File: config.mk
export PLATFORM = ihp-sg13g2
export DESIGN_NAME = alu_issue_stage
export DESIGN_NICKNAME = d
export VERILOG_FILES = /design/src/rtl/alu_pkg.sv /design/src/rtl/alu_ctrl.sv /design/src/rtl/alu_issue_stage.sv
export SDC_FILE = /design/constraint.sdc
export NUM_CORES = 1
export LEC_CHECK = 0
export BUFFER_PORTS_ARGS = -buffer_cell sg13g2_buf_4
export CAP_MARGIN = 25
export CORE_MARGIN = 35
export CORE_UTILIZATION = 45
export CTS_BUF_LIST = sg13g2_buf_4
export CTS_CLUSTER_SIZE = 7
export DETAILED_ROUTE_END_ITERATION = 10
export GPL_ROUTABILITY_DRIVEN = 0
export PLACE_DENSITY = 0.7
export SYNTH_ARGS = -nofsm -noshare
export SYNTH_HDL_FRONTEND = slang
export SYNTH_SLANG_ARGS = --single-unit
File: constraint.sdc
create_clock -name clk -period 2.4 [get_ports clk]
set_input_delay 0.12 -clock clk [delete_from_list [all_inputs] [get_ports clk]]
set_output_delay 0.12 -clock clk [all_outputs]
set_load 0.02 [all_outputs]
File: src/rtl/alu_pkg.sv
// alu_pkg: shared definitions for the ALU issue stage.
//   - ALU op codes driven to the 64-bit ALU
//   - aluop_e: the 2-bit ALUOp class coming from decode
//   - issue_entry_t: one buffered instruction as presented to the ALU
// The entry widths (XLEN, REG_IDX_W) must match the WIDTH/REGW
// parameters of alu_issue_stage.
package alu_pkg;

  localparam int XLEN      = 64;
  localparam int REG_IDX_W = 5;

  localparam logic [3:0] ALU_AND = 4'b0000;
  localparam logic [3:0] ALU_OR  = 4'b0001;
  localparam logic [3:0] ALU_ADD = 4'b0010;
  localparam logic [3:0] ALU_SUB = 4'b0110;
  localparam logic [3:0] ALU_NOR = 4'b1100;

  typedef enum logic [1:0] {
    ALUOP_MEM = 2'b00,
    ALUOP_BR  = 2'b01,
    ALUOP_R   = 2'b10,
    ALUOP_I   = 2'b11
  } aluop_e;

  typedef struct packed {
    logic [XLEN-1:0]      a;
    logic [XLEN-1:0]      b;
    logic [3:0]           op;
    logic [REG_IDX_W-1:0] rd;
    logic                 reg_write;
    logic                 illegal;
  } issue_entry_t;

endpackage

File: src/rtl/alu_ctrl.sv
// alu_ctrl: combinational translation of ALUOp/funct3/funct7[5] into the
// 4-bit ALU op code.
// Ports:
//   aluop    in  2  ALUOp class from decode
//   funct3   in  3  instruction funct3
//   funct7_5 in  1  instruction bit 30
//   op       out 4  ALU op code (ADD for unsupported combinations)
//   illegal  out 1  unsupported funct combination
// NOR is never produced here.
module alu_ctrl
  import alu_pkg::*;
(
  input  logic [1:0] aluop,
  input  logic [2:0] funct3,
  input  logic       funct7_5,
  output logic [3:0] op,
  output logic       illegal
);

  always_comb begin
    op      = ALU_ADD;
    illegal = 1'b0;
    case (aluop_e'(aluop))
      ALUOP_MEM: op = ALU_ADD;
      ALUOP_BR:  op = ALU_SUB;
      ALUOP_R: begin
        case (funct3)
          3'b000:  op = funct7_5 ? ALU_SUB : ALU_ADD;
          3'b111:  op = ALU_AND;
          3'b110:  op = ALU_OR;
          default: illegal = 1'b1;
        endcase
      end
      ALUOP_I: begin
        // Immediate forms have no SUB; bit 30 belongs to the immediate.
        case (funct3)
          3'b000:  op = ALU_ADD;
          3'b111:  op = ALU_AND;
          3'b110:  op = ALU_OR;
          default: illegal = 1'b1;
        endcase
      end
    endcase
  end

endmodule

File: src/rtl/alu_issue_stage.sv
// alu_issue_stage: issue stage in front of the 64-bit ALU.
// Accepts decoded operands over valid/ready, selects operand B, translates
// ALUOp/funct into the ALU op code, and holds results in a main + skid
// slot pair so in_ready is a flop output (no combinational path from
// out_ready back to decode).
// Ports:
//   clk, rst_n           clock (rising), asynchronous active-low reset
//   flush                drop all buffered entries and any concurrent input
//   in_valid/in_ready    decode handshake; in_ready = ~skid_full (registered)
//   in_rs1_val/in_rs2_val/in_imm  operand sources (WIDTH)
//   in_alu_src           1: B = in_imm, 0: B = rs2 value
//   in_aluop/in_funct3/in_funct7_5  op selection
//   in_rd/in_reg_write   destination
//   out_valid/out_ready  ALU-side handshake
//   out_a/out_b/out_op/out_rd  entry presented to the ALU
//   out_reg_write        destination write enable, forced 0 when illegal
//   out_illegal          unsupported funct combination
// Optional: define ALU_ISSUE_FWD_EN to add writeback forwarding ports
//   in_rs1, in_rs2, fwd_valid, fwd_rd, fwd_data. Forwarding is applied only
//   when an instruction is accepted; buffered entries are not patched.
module alu_issue_stage
  import alu_pkg::*;
#(
  parameter int WIDTH = 64,
  parameter int REGW  = 5
) (
  input  logic             clk,
  input  logic             rst_n,
  input  logic             flush,
  input  logic             in_valid,
  output logic             in_ready,
  input  logic [WIDTH-1:0] in_rs1_val,
  input  logic [WIDTH-1:0] in_rs2_val,
  input  logic [WIDTH-1:0] in_imm,
  input  logic             in_alu_src,
  input  logic [1:0]       in_aluop,
  input  logic [2:0]       in_funct3,
  input  logic             in_funct7_5,
  input  logic [REGW-1:0]  in_rd,
  input  logic             in_reg_write,
  output logic             out_valid,
  input  logic             out_ready,
  output logic [WIDTH-1:0] out_a,
  output logic [WIDTH-1:0] out_b,
  output logic [3:0]       out_op,
  output logic [REGW-1:0]  out_rd,
  output logic             out_reg_write,
  output logic             out_illegal
`ifdef ALU_ISSUE_FWD_EN
  ,
  input  logic [REGW-1:0]  in_rs1,
  input  logic [REGW-1:0]  in_rs2,
  input  logic             fwd_valid,
  input  logic [REGW-1:0]  fwd_rd,
  input  logic [WIDTH-1:0] fwd_data
`endif
);

  logic [WIDTH-1:0] opa_p0;
  logic [WIDTH-1:0] rs2v_p0;
  logic [WIDTH-1:0] opb_p0;
  logic [3:0]       op_p0;
  logic             illegal_p0;
  issue_entry_t     new_p0;

  issue_entry_t     main_p1;
  issue_entry_t     skid_p1;
  logic             vld_p1;
  logic             skid_vld_p1;

  logic             accept;
  logic             consume;

  // ---- p0: input decode and operand selection ----
`ifdef ALU_ISSUE_FWD_EN
  logic fwd_a_p0;
  logic fwd_b_p0;
  assign fwd_a_p0 = fwd_valid && (fwd_rd != '0) && (fwd_rd == in_rs1);
  assign fwd_b_p0 = fwd_valid && (fwd_rd != '0) && (fwd_rd == in_rs2);
  assign opa_p0   = fwd_a_p0 ? fwd_data : in_rs1_val;
  assign rs2v_p0  = fwd_b_p0 ? fwd_data : in_rs2_val;
`else
  assign opa_p0   = in_rs1_val;
  assign rs2v_p0  = in_rs2_val;
`endif
  assign opb_p0 = in_alu_src ? in_imm : rs2v_p0;

  alu_ctrl u_alu_ctrl (
    .aluop    (in_aluop),
    .funct3   (in_funct3),
    .funct7_5 (in_funct7_5),
    .op       (op_p0),
    .illegal  (illegal_p0)
  );

  always_comb begin
    new_p0           = '0;
    new_p0.a         = opa_p0;
    new_p0.b         = opb_p0;
    new_p0.op        = op_p0;
    new_p0.rd        = in_rd;
    new_p0.reg_write = in_reg_write & ~illegal_p0;
    new_p0.illegal   = illegal_p0;
  end

  assign accept  = in_valid & ~skid_vld_p1;
  assign consume = vld_p1 & out_ready;

  // ---- p1: main/skid buffer ----
  always_ff @(posedge clk or negedge rst_n) begin
    if (!rst_n) begin
      vld_p1      <= 1'b0;
      skid_vld_p1 <= 1'b0;
      main_p1     <= '0;
    end else if (flush) begin
      vld_p1      <= 1'b0;
      skid_vld_p1 <= 1'b0;
    end else if (consume) begin
      // With the skid full in_ready is low, so accept cannot coincide here.
      if (skid_vld_p1) begin
        main_p1     <= skid_p1;
        skid_vld_p1 <= 1'b0;
      end else if (accept) begin
        main_p1 <= new_p0;
      end else begin
        vld_p1 <= 1'b0;
      end
    end else if (accept) begin
      if (!vld_p1) begin
        main_p1 <= new_p0;
        vld_p1  <= 1'b1;
      end else begin
        skid_vld_p1 <= 1'b1;
      end
    end
  end

  // Skid payload is only meaningful while skid_vld_p1 is set.
  always_ff @(posedge clk) begin
    if (!flush && accept && vld_p1 && !consume) begin
      skid_p1 <= new_p0;
    end
  end

  assign in_ready      = ~skid_vld_p1;
  assign out_valid     = vld_p1;
  assign out_a         = main_p1.a;
  assign out_b         = main_p1.b;
  assign out_op        = main_p1.op;
  assign out_rd        = main_p1.rd;
  assign out_reg_write = main_p1.reg_write;
  assign out_illegal   = main_p1.illegal;

endmodule

Word-level counts from Yosys, hierarchy flattened
Index checks and enable logic that the tools add are counted.

Word-level logic and storage cells: 65. Output and inout port bits: 141. Register bits: 280. Input bits: 210.

Bitwise gates (word level): 6. Reductions and logical operators: 16. Equality and inequality tests: 8. Multiplexer cells: 21.

Operators with widths (count): $mux W139 (5); $mux W64 (1); $pmux W4 S4 (1); $pmux W4 S3 (1); $mux W1 (11); $eq A3 B3 Y1 const B (2); $ne A3 B3 Y1 const B (2); $reduce_bool A3 Y1 (2); $eq A2 B2 Y1 const B (2); $pmux W2 S2 (1); $reduce_and A4 Y1 (1); $reduce_bool A2 Y1 (2); $and A1 B1 Y1 (3); $logic_and A1 B1 Y1 (3); $logic_not A3 Y1 (1); $mux W3 (1); $not A1 Y1 (3); $reduce_and A3 Y1 (1); $reduce_or A3 Y1 (1); $eq A2 B1 Y1 const B (1); $logic_not A1 Y1 (2); $logic_not A2 Y1 (1); $ne A2 B1 Y1 const B (1); $reduce_and A2 Y1 (1); $reduce_or A2 Y1 (1).

Depth between registers and ports, before layout
Gate-level depths: netlist of the first run.

Depth in word-level cells: 9. Mapped depth: 8. Gate-level depth less buffers: 4.

Cells and area by module
Synthesis of the first run repeated with hierarchy kept, for this count alone.

Cell total of the unflattened synthesis: 842. Area total of the unflattened synthesis: 23870.2 um^2.

By module, submodules not included: alu_issue_stage (seq. area each 13716.9 um^2, cells an instance 832, area an instance 23775.9 um^2, instances 1); alu_ctrl (seq. area each 0.0 um^2, cells an instance 10, area an instance 94.3 um^2, instances 1).

Least setup slack after synthesis of the first run
OpenSTA, ideal clock, no wires.

Kind: reg-to-reg. Start point: register vld_p1 (netlist: out_valid). End point: register main_p1, in the netlist out_b[17]. Setup time: 122 ps. Path slack: 1350 ps. Cell stages (with the launch flop): 8. Path buffers: 4. Data required time: 2278 ps. Period minus slack after synthesis: 1050 ps. Data arrival time: 928 ps. Cells stage by stage: dfrbpq_1 > buf_8 > mux2_1 > nand3b_1 > buf_2 > buf_8 > buf_4 > mux2_1.

Longest elaborated chain between the ends: 3. Elaborated cells between the ends (all ways): 5. Classes of those cells: eq/ne (1); mux (1); bitwise (1); reduce/logical (2).

Ends and longest elaborated chain: from (decl) (RTL line alu_issue_stage.sv:68) `logic vld_p1;`; from (signal assigned) (RTL line alu_issue_stage.sv:112) `vld_p1 <= 1'b0;`; from (signal assigned) (RTL line alu_issue_stage.sv:116) `vld_p1 <= 1'b0;`; from (signal assigned) (RTL line alu_issue_stage.sv:126) `vld_p1 <= 1'b0;`; $and A1 B1 Y1 (RTL line alu_issue_stage.sv:107) `assign consume = vld_p1 & out_ready;`; $ne A2 B1 Y1 (no source line) / $reduce_bool A2 Y1 (equally long branches); $reduce_and A4 Y1 (no source line); to (signal assigned) (RTL line alu_issue_stage.sv:121) `main_p1 <= skid_p1;`; to (signal assigned) (RTL line alu_issue_stage.sv:124) `main_p1 <= new_p0;`; to (signal assigned) (RTL line alu_issue_stage.sv:130) `main_p1 <= new_p0;`; to (decl) (RTL line alu_issue_stage.sv:66) `issue_entry_t main_p1;`.

Parallel ways exist; a longest one is shown, timed or not. A chain may end at the register's enable or synchronous reset.

Worst setup path in the final report of the first run
Start point: register vld_p1 (netlist: out_valid). End point: register main_p1, in the netlist out_a[32].

Same word-level chain as after synthesis.

==> summary.md, run 1 <==
| Metric | Value |
|---|---|
| Crit path max fanout | 8 |
| H-tree level count | 3 |
| Initial antenna violation count | 0 |
| Mapped Cells | 1,216 |
| Peak Freq | 618 MHz |
| Chip Height | 298 um |
| Initial core utilization | 0.461 |
| Row cnt | 59 |
| Worst-path clk slew | 0.05 ns |
| DR vias | 10,700 |
| Sw frac | 0.202 |
| R2r setup slk | 0.78 ns |
| Ys Warns | 1 |
| PortBufs | 349 |
| CTS tree | built |
| Setup violators final | 0 |
| Hpwl dp | 47,800 um |
| Vias in the first global route | 11,000 |
| Routed WL per cell | 29.2 um |
| Final hold violation count | 0 |
| Ports | 351 |
| Worst path cell trace | and3_1 -> buf_8 -> buf_1 -> buf_2 -> buf_1 -> buf_1 -> and2_1 -> a21oi_1 -> o21ai_1 |
| Area contributors post-synth | dfrbpq_1 58%, mux2_1 11%, o21ai_1 7.9% |
| PD cells | 376 mW/mm^2 |
| Max-fanout violation count | 0 |
| Maximum root-to-sink buffer count | 3 |
| Hold endpoint | skid_p1[62] |
| Reg-to-reg startpoint | out_valid |
| HP Class | primary input to register |
| Setup CP Type | register to register |
| Drt first pass iters | 4 |
| Num Clock Sinks | 278 |
| Mean post-synth cell area | 19.3 um^2 |
| N_diodes | 0 |
| Die area | 0.0889 mm^2 |
| Area grow syn2layout | 39.8% |
| Post-synth top cells | 278 x dfrbpq_1, 206 x nand2_1, 203 x o21ai_1, 138 x mux2_1, 137 x a21oi_1 |
| DR vias/cell | 5.34 |
| All-layer global routing usage | 0.0823 |
| Register bit total from synthesis | 278 |
| Max_cap viols | 0 |
| Worst EP arrival | 1.87 ns |
| Hold Crit Depth | 3 |
| CP Launch Type | register |
| Share of layout cells above drive strength 1 | 0.216 |
| CP dominant cell by count | buf_1 |
| Comb power frac | 0.175 |
| Fillcell total | 2,479 |
| R2R cell count | 9 |
| Worst R2R End | out_a[32] |
| Post-Layout Cell Count | 2,005 |
| Fin area | 0.0328 mm^2 |
| CP max stage delay | 0.33 ns |
| Slew Limit Fails | 0 |
| Post-Place Cells | 1,779 |
| Clock Power Share | 0.178 |
| DR DRC count | 0 |
| Total wire length | 58,500 um |
| Sw Pwr | 2490 uW |
| First-pass GRT wire length | 83,600 um |
| CTS Root Cell | buf_4 |
| CP endpoint kind | register |
| Layout Nets | 2,177 |
| Fin Clk Skew | 0.0343 ns |
| Synthesized area | 0.0234 mm^2 |
| Sequential share of power | 0.647 |
| Top_reg_cell synth | dfrbpq_1 |
| Total power | 12,300 uW |
| PostCTS Resize Cnt | 0 |
| Gr ovfl total | 0 |
| Post-CTS setup buffer count | 0 |
| Placed instance area | 0.0295 mm^2 |
| Largest net degree at the start of global routing | 9 |
| Die X | 298 um |
| Peak supply drop | 5770 uV |
| Final Cycle Share | 0.675 |
| Static Leak | 1.39 uW |
| Area share of the largest cell type after synthesis | 0.581 |
| CTS buffer count | 58 |
| Final core occ | 0.644 |
| Fin crit period | 1.62 ns |
| Yosys cell types | 26 |
| Post-DRT Antenna Nets | 0 |
| Rel. slew slack | 0.833 |
| First DRT Iteration DRCs | 460 |
| Outcome | complete, no violations |
| Worst-margin pin slew | 0.418 ns |
| Count leader, synth | dfrbpq_1 |
| RSZ-0062 raised after global routing | no |
| Hold Startpoint | in_imm[51] |
| Yosys top cell by area | dfrbpq_1 |
| Pint | 9830 uW |
| Seq/Total Area, Yosys | 0.581 |
| Later-pin clock latency in the skew report | 0.41 ns |
| Core area | 0.0508 mm^2 |
| Critical path required time | 2.65 ns |
| CP max-delay cell | and3_1 |
| TNS Setup | 0 ns |
| Tap cell count | 0 |
[layout by cell type, fill, tap and decap left out, types with 2 or more instances in the layout]
cell	Yosys	final
buf_4	29	416
dfrbpq_1	278	278
nand2_1	206	206
o21ai_1	203	203
buf_1	13	165
mux2_1	138	138
tiehi	1	138
a21oi_1	137	137
dlygate4sd3_1	0	128
and2_1	69	69
nor2b_1	64	64
inv_1	4	25
inv_2	0	10
nand3_1	4	4
nand2b_1	3	3
a22oi_1	3	3
nor2_1	2	2
nor3_1	2	2
inv_4	0	2
buf_2	33	2
buf_8	19	2
[worst max-delay path, delay by kind of cell, from the launching register on]
family / cells / cell delay (ns)
flip-flops: 1 / 0.27
buffers and inverters: 5 / 0.69
AND/OR/NAND/NOR: 2 / 0.41
AO/OA/AOI/OAI: 2 / 0.13
[registers in the layout (all words and copies together) (netlist names)]
signal,count
out_a,64
out_b,64
out_illegal,1
out_op,3
out_rd,5
out_reg_write,1
out_valid,1
skid_p1,138
skid_vld_p1,1
[worst max-delay path by stage]
stage | slack, ns | from | cells after the start | endpoint
2_1_floorplan | 1.35 | out_valid | 7 | out_b[17]
3_3_place_gp | 0.87 | out_valid | 7 | out_b[50]
3_5_place_dp | 0.75 | out_valid | 9 | out_a[32]
4_1_cts | 0.74 | out_valid | 9 | out_a[32]
5_1_grt | 0.61 | out_valid | 9 | out_a[32]
6_report | 0.78 | out_valid | 9 | out_a[32]
[what timing repair did]
item | CTS | global route
hold buffers | 106 | 22
setup endpoints to repair | 0 | 0
endpoints found under the hold margin | 171 | 22
[cells by family (layout without fill, tap and decap cells)]
family / after synthesis / after routing / synth area share
mux: 138 / 138 / 0.107
other cells: 2 / 139 / 0.000620
simple gates: 355 / 355 / 0.122
buf+inv: 98 / 750 / 0.0548
flops: 278 / 278 / 0.581
compound gates: 345 / 345 / 0.134
[routing by layer]
metal / up-vias / track usage / routed length, um
Metal1: 5773 / - / -
Metal2: 4844 / 0.212 / 33300
Metal3: 98 / 0.125 / 24200
Metal4: 0 / 0.000757 / 1060
Metal5: - / 0 / 0
[power by group through the flow]
stage | combinational, uW | clock, uW | sequential, uW
2_1_floorplan | 737 | 0 | 8190
3_5_place_dp | 2040 | 0 | 8050
4_1_cts | 2160 | 2220 | 7980
3_3_place_gp | 2000 | 0 | 8020
5_1_grt | 2340 | 2410 | 8040
6_report | 2150 | 2190 | 7970
[through the flow]
stage,hold slack [ns],setup WS [ns]
5_1_grt,0.000139,0.605
2_1_floorplan,0.176,1.35
3_5_place_dp,0.269,0.754
4_1_cts,0.000527,0.737
6_report,0.0311,0.781
3_3_place_gp,0.265,0.873
[area by class of cell]
| class | instances | area, um^2 | share of cell area |
|---|---|---|---|
| sequential | 278 | 13600 | 0.416 |
| timing repair buffer | 648 | 8450 | 0.258 |
| tie | 139 | 1010 | 0.0308 |
| clock inverter | 33 | 209 | 0.00637 |
| multi-input combinational | 838 | 8510 | 0.260 |
| clock buffer | 65 | 943 | 0.0288 |
| inverter | 4 | 21.8 | 0.000665 |
Power figures use the tool's default switching activity.
==> run 2: changes to the inputs <==
--- a/config.mk
+++ b/config.mk
@@ -13,7 +13,7 @@
 export CTS_CLUSTER_SIZE = 7
 export DETAILED_ROUTE_END_ITERATION = 10
 export GPL_ROUTABILITY_DRIVEN = 0
-export PLACE_DENSITY = 0.7
+export PLACE_DENSITY = 0.73
 export SYNTH_ARGS = -nofsm -noshare
 export SYNTH_HDL_FRONTEND = slang
 export SYNTH_SLANG_ARGS = --single-unit
==> constraint.sdc (replaced) <==
create_clock -name clk -period 1.45 [get_ports clk]
set_input_delay 0.0725 -clock clk [delete_from_list [all_inputs] [get_ports clk]]
set_output_delay 0.0725 -clock clk [all_outputs]
set_load 0.02 [all_outputs]
==> summary.md, run 2 (synthesis gave the netlist of run 1 again) <==
| Metric | Value |
|---|---|
| Worst EP arrival | 1.63 ns |
| Commonest non-fill, non-tap cell in the layout | buf_4 |
| Fin crit period | 1.36 ns |
| Chip Height | 298 um |
| Post-DRT Antenna Nets | 0 |
| Maximum root-to-sink buffer count | 3 |
| Post-Place Cells | 1,789 |
| Ports | 351 |
| Fin Clk Skew | 0.0199 ns |
| Drt first pass iters | 4 |
| Max_cap viols | 0 |
| Peak Freq | 738 MHz |
| Multi-input gate area | 0.00851 mm^2 |
| Final hold violation count | 0 |
| Die area | 0.0889 mm^2 |
| Reg area | 0.0136 mm^2 |
| PD cells | 603 mW/mm^2 |
| Post-Layout Cell Count | 2,085 |
| CTS Root Cell | buf_4 |
| First DRT Iteration DRCs | 528 |
| First-pass GRT wire length | 88,700 um |
| Wl on Metal2 | 35,200 um |
| WL Metal3 | 25,300 um |
| Worst-path clk slew | 0.05 ns |
| Worst-margin pin slew | 0.264 ns |
| Share of layout cells above drive strength 1 | 0.219 |
| Vias in the first global route | 11,600 |
| CTS tree | built |
| Final Cycle Share | 0.935 |
| Initial antenna violation count | 0 |
| Tap cell count | 0 |
| Layout Nets | 2,264 |
| Slew Limit Fails | 0 |
| H-tree level count | 3 |
| Die X | 298 um |
| Reg with most FFs | skid_p1 |
| RSZ-0062 raised after global routing | no |
| R2r setup slk | 0.09 ns |
| Fillcell total | 2,247 |
| N_diodes | 0 |
| Post-CTS setup buffer count | 0 |
| Area grow syn2layout | 45.7% |
| Num Clock Sinks | 278 |
| CP Launch Type | register |
| Peak supply drop | 8760 uV |
| Outcome | complete, no violations |
| All-layer global routing usage | 0.0868 |
| Critical path required time | 1.72 ns |
| PortBufs | 349 |
| Total wire length | 62,300 um |
| HP Class | primary input to register |
| Rel. slew slack | 0.895 |
| DR vias/cell | 5.44 |
| CTS buffer count | 58 |
| Setup violators final | 0 |
| CP endpoint kind | register |
| Crit path max fanout | 8 |
| Max reg flops | 138 |
| Metal4 wire length | 1760 um |
| Row cnt | 59 |
| Largest net degree at the start of global routing | 9 |
| Core area | 0.0508 mm^2 |
| Gr ovfl total | 0 |
| Later-pin clock latency in the skew report | 0.40 ns |
| DR DRC count | 0 |
| Static Leak | 1.37 uW |
| TNS Setup | 0 ns |
| Max-fanout violation count | 0 |
| Most frequent cells in the layout | 420 x buf_4, 278 x dfrbpq_1, 206 x nand2_1, 205 x dlygate4sd3_1, 203 x o21ai_1 |
| Hpwl dp | 47,700 um |
| DR vias | 11,400 |
| Setup CP Type | register to register |
| Initial core utilization | 0.461 |
| Routed WL per cell | 29.9 um |
[run 2: cell count changes in the layout (fill, tap and decap cells not counted)]
cell / delta
inv_2: -1
buf_1: -17
inv_1: -4
dlygate4sd3_1: +77
inv_4: -2
buf_8: +1
buf_4: +4
buf_2: +22
[run 2: worst paths after layout]
path                               end        start  cells after the start
hold / removal             skid_p1[17]    in_imm[6]                      3
max in group asynchronous    out_b[16]        rst_n                      4
setup / recovery             out_b[10]    out_valid                      8
hold reg to reg            skid_p1[66]  skid_p1[66]                      2
min in group asynchronous    out_b[54]        rst_n                      3
setup reg to reg             out_b[10]    out_valid                      8
[run 2: metal layers]
layer	part of all wire	global-route usage
Metal2	0.56	0.225
Metal3	0.41	0.130
Metal4	0.028	0.00189
Metal5	0.00042	0
[run 2: report_power, final]
group	internal [uW]	switching, uW	total, uW
Clock	1710	1890	3600
Combinational	2090	1690	3780
Sequential	12600	609	13200
Total	16400	4190	20600
[run 2: repair_timing]
| item | in CTS | in global routing |
|---|---|---|
| endpoints found under the hold margin | 207 | 16 |
| endpoints found under the setup margin | 0 | 0 |
| resized for setup | 0 | 0 |
| hold buffers | 184 | 21 |
[run 2: final cells by class]
| cell class | instances | area share |
|---|---|---|
| Tie cell | 139 | 0.0296 |
| Clock inverter | 26 | 0.00463 |
| Multi-Input combinational cell | 838 | 0.249 |
| Clock buffer | 65 | 0.0276 |
| Sequential cell | 278 | 0.399 |
| Timing Repair Buffer | 735 | 0.289 |
| Inverter | 4 | 0.000638 |
[run 2: metrics by stage]
stage	power, uW	area (um^2)	hold slack [ns]	utilization	setup WS [ns]
global placement	16600	29700	0.223	0.583	0.231
global route	21300	34100	0.00478	0.671	0.00116
CTS	20600	33800	0.000311	0.664	0.0832
floorplan	14800	24400	0.128	-	0.400
detailed placement	16700	29700	0.221	0.584	0.106
finish	20600	34100	0.0368	0.671	0.0945
[run 2: worst max-delay path: stages (launching register included)]
cell and delay, ns:
dfrbpq_1 0.28, and3_1 0.22, buf_8 0.12, buf_2 0.11, buf_2 0.09, buf_1 0.15
nand2_1 0.09, o21ai_1 0.06, mux2_1 0.12
==> run 3: changes to the inputs <==
==> constraint.sdc (replaced) <==
create_clock -name clk -period 1.45 [get_ports clk]
set_input_delay 0.29 -clock clk [delete_from_list [all_inputs] [get_ports clk]]
set_output_delay 0.29 -clock clk [all_outputs]
set_load 0.02 [all_outputs]
==> summary.md, run 3 (synthesis gave the netlist of run 1 again) <==
| Metric | Value |
|---|---|
| Outcome | complete, no violations |
| Crit path max fanout | 8 |
| Static Leak | 1.48 uW |
| Multi-input gate area | 0.00851 mm^2 |
| CP max-delay cell | dlygate4sd3_1 |
| PortBufs | 349 |
| Ports | 351 |
| PostCTS Resize Cnt | 0 |
| Reg area | 0.0136 mm^2 |
| Routed WL per cell | 30.5 um |
| Later-pin clock latency in the skew report | 0.39 ns |
| Share of layout cells above drive strength 1 | 0.254 |
| Fin crit period | 1.28 ns |
| Gr ovfl total | 0 |
| Vias in the first global route | 10,800 |
| Total wire length | 57,500 um |
| Critical path required time | 1.71 ns |
| Final Cycle Share | 0.882 |
| TNS Setup | 0 ns |
| Core area | 0.0508 mm^2 |
| Max reg flops | 138 |
| Initial core utilization | 0.461 |
| Commonest non-fill, non-tap cell in the layout | buf_4 |
| Largest net degree at the start of global routing | 9 |
| Hold Crit Depth | 3 |
| Layout Nets | 2,067 |
| Worst path cell trace | dlygate4sd3_1 -> buf_4 -> or4_1 -> buf_8 -> buf_1 -> buf_1 -> nand2_1 -> o21ai_1 |
| Initial antenna violation count | 0 |
| Die X | 298 um |
| R2r setup slk | 0.19 ns |
| Hpwl dp | 48,900 um |
| Family with the most delay on the worst path | buffers and inverters |
| Num Clock Sinks | 278 |
| WL Metal3 | 24,700 um |
| Rel. slew slack | 0.900 |
| First-pass GRT wire length | 82,800 um |
| All-layer global routing usage | 0.0819 |
| PD cells | 650 mW/mm^2 |
| Final hold violation count | 0 |
| Peak Freq | 782 MHz |
| DR vias | 10,300 |
| Setup CP Type | primary input to register |
| Reg with most FFs | skid_p1 |
| Max-fanout violation count | 0 |
| CTS buffer count | 58 |
| H-tree level count | 3 |
| Area grow syn2layout | 32.2% |
| CP endpoint kind | register |
| Chip Height | 298 um |
| Worst EP arrival | 1.54 ns |
| CTS Root Cell | buf_4 |
| Setup violators final | 0 |
| Die area | 0.0889 mm^2 |
| Row cnt | 59 |
| Hold WS | 0.0785 ns |
| Fin Clk Skew | 0.0129 ns |
| First DRT Iteration DRCs | 431 |
| CTS tree | built |
| CP Buf/Inv Count | 5 |
| Maximum root-to-sink buffer count | 3 |
| DR DRC count | 0 |
| R2R cell count | 7 |
| Metal4 wire length | 537 um |
| Fillcell total | 2,578 |
| Tap cell count | 0 |
| CP dominant cell by count | buf_1 |
| Peak supply drop | 10,400 uV |
| Post-DRT Antenna Nets | 0 |
| Worst-margin pin slew | 0.252 ns |
| CP Launch Type | primary input |
| CP max stage delay | 0.38 ns |
| RSZ-0062 raised after global routing | no |
| Top sig layer | Metal4 |
| DR vias/cell | 5.48 |
| N_diodes | 0 |
| Worst-path clk slew | 0.04 ns |
| Most frequent cells in the layout | 426 x buf_4, 278 x dfrbpq_1, 206 x nand2_1, 203 x o21ai_1 |
| Slew Limit Fails | 0 |
| HP Class | primary input to register |
| Stages on the worst setup path | 8 |
| Drt first pass iters | 4 |
| Wl on Metal2 | 32,300 um |
| Final core occ | 0.609 |
| Max_cap viols | 0 |
==> run 3: what timing repair did <==
action / 4_1_cts / 5_1_grt
endpoints found under the hold margin: 0 / 2
setup buffers: 0 / 0
hold buffers: 0 / 1
==> run 3: final timing paths <==
| path | endpoint | start |
|---|---|---|
| min in group asynchronous | out_a[25] | rst_n |
| max in group asynchronous | out_a[22] | rst_n |
| worst max register to register | skid_p1[11] | out_valid |
| worst min-delay path | skid_p1[1] | in_reg_write |
| worst min register to register | skid_p1[27] | skid_p1[27] |
| worst max-delay path | skid_p1[11] | flush |
==> run 3: final cells by class <==
type | count | share of cell area
tie | 139 | 0.0326
timing repair buffer | 538 | 0.217
clock buffer | 65 | 0.0305
clock inverter | 23 | 0.00439
sequential | 278 | 0.440
multi-input combinational | 838 | 0.275
inverter | 4 | 0.000703
==> run 3: layer usage <==
metal   up-vias  track usage
Metal5        -            0
Metal4        0            0
Metal3       92        0.128
Metal2     4666        0.207
Metal1     5563            -
==> run 3: where the power goes <==
part	switching (uW)	total [uW]	internal (uW)
logic	1590	3370	1780
clock network	1850	3550	1700
registers	616	13200	12600
total	4050	20100	16100
==> run 3: worst reg2reg max path, stage delays in order (launching register included) <==
cell	delay [ns]
dfrbpq_1	0.28
nand2_2	0.09
or4_1	0.21
buf_8	0.11
buf_1	0.15
buf_1	0.17
nand2_1	0.08
o21ai_1	0.06
==> run 3: metrics by stage <==
stage | total power, uW | instance area, um^2 | setup slack (ns) | std cells
6_report | 20100 | 31000 | 0.171 | 1885
5_1_grt | 20900 | 31000 | 0.0873 | 1885
4_1_cts | 20200 | 31000 | 0.181 | 1884
3_5_place_dp | 16800 | 29900 | 0.122 | 1796
3_3_place_gp | 16600 | 29800 | 0.121 | 1792
2_1_floorplan | 14800 | 24400 | 0.400 | 1353
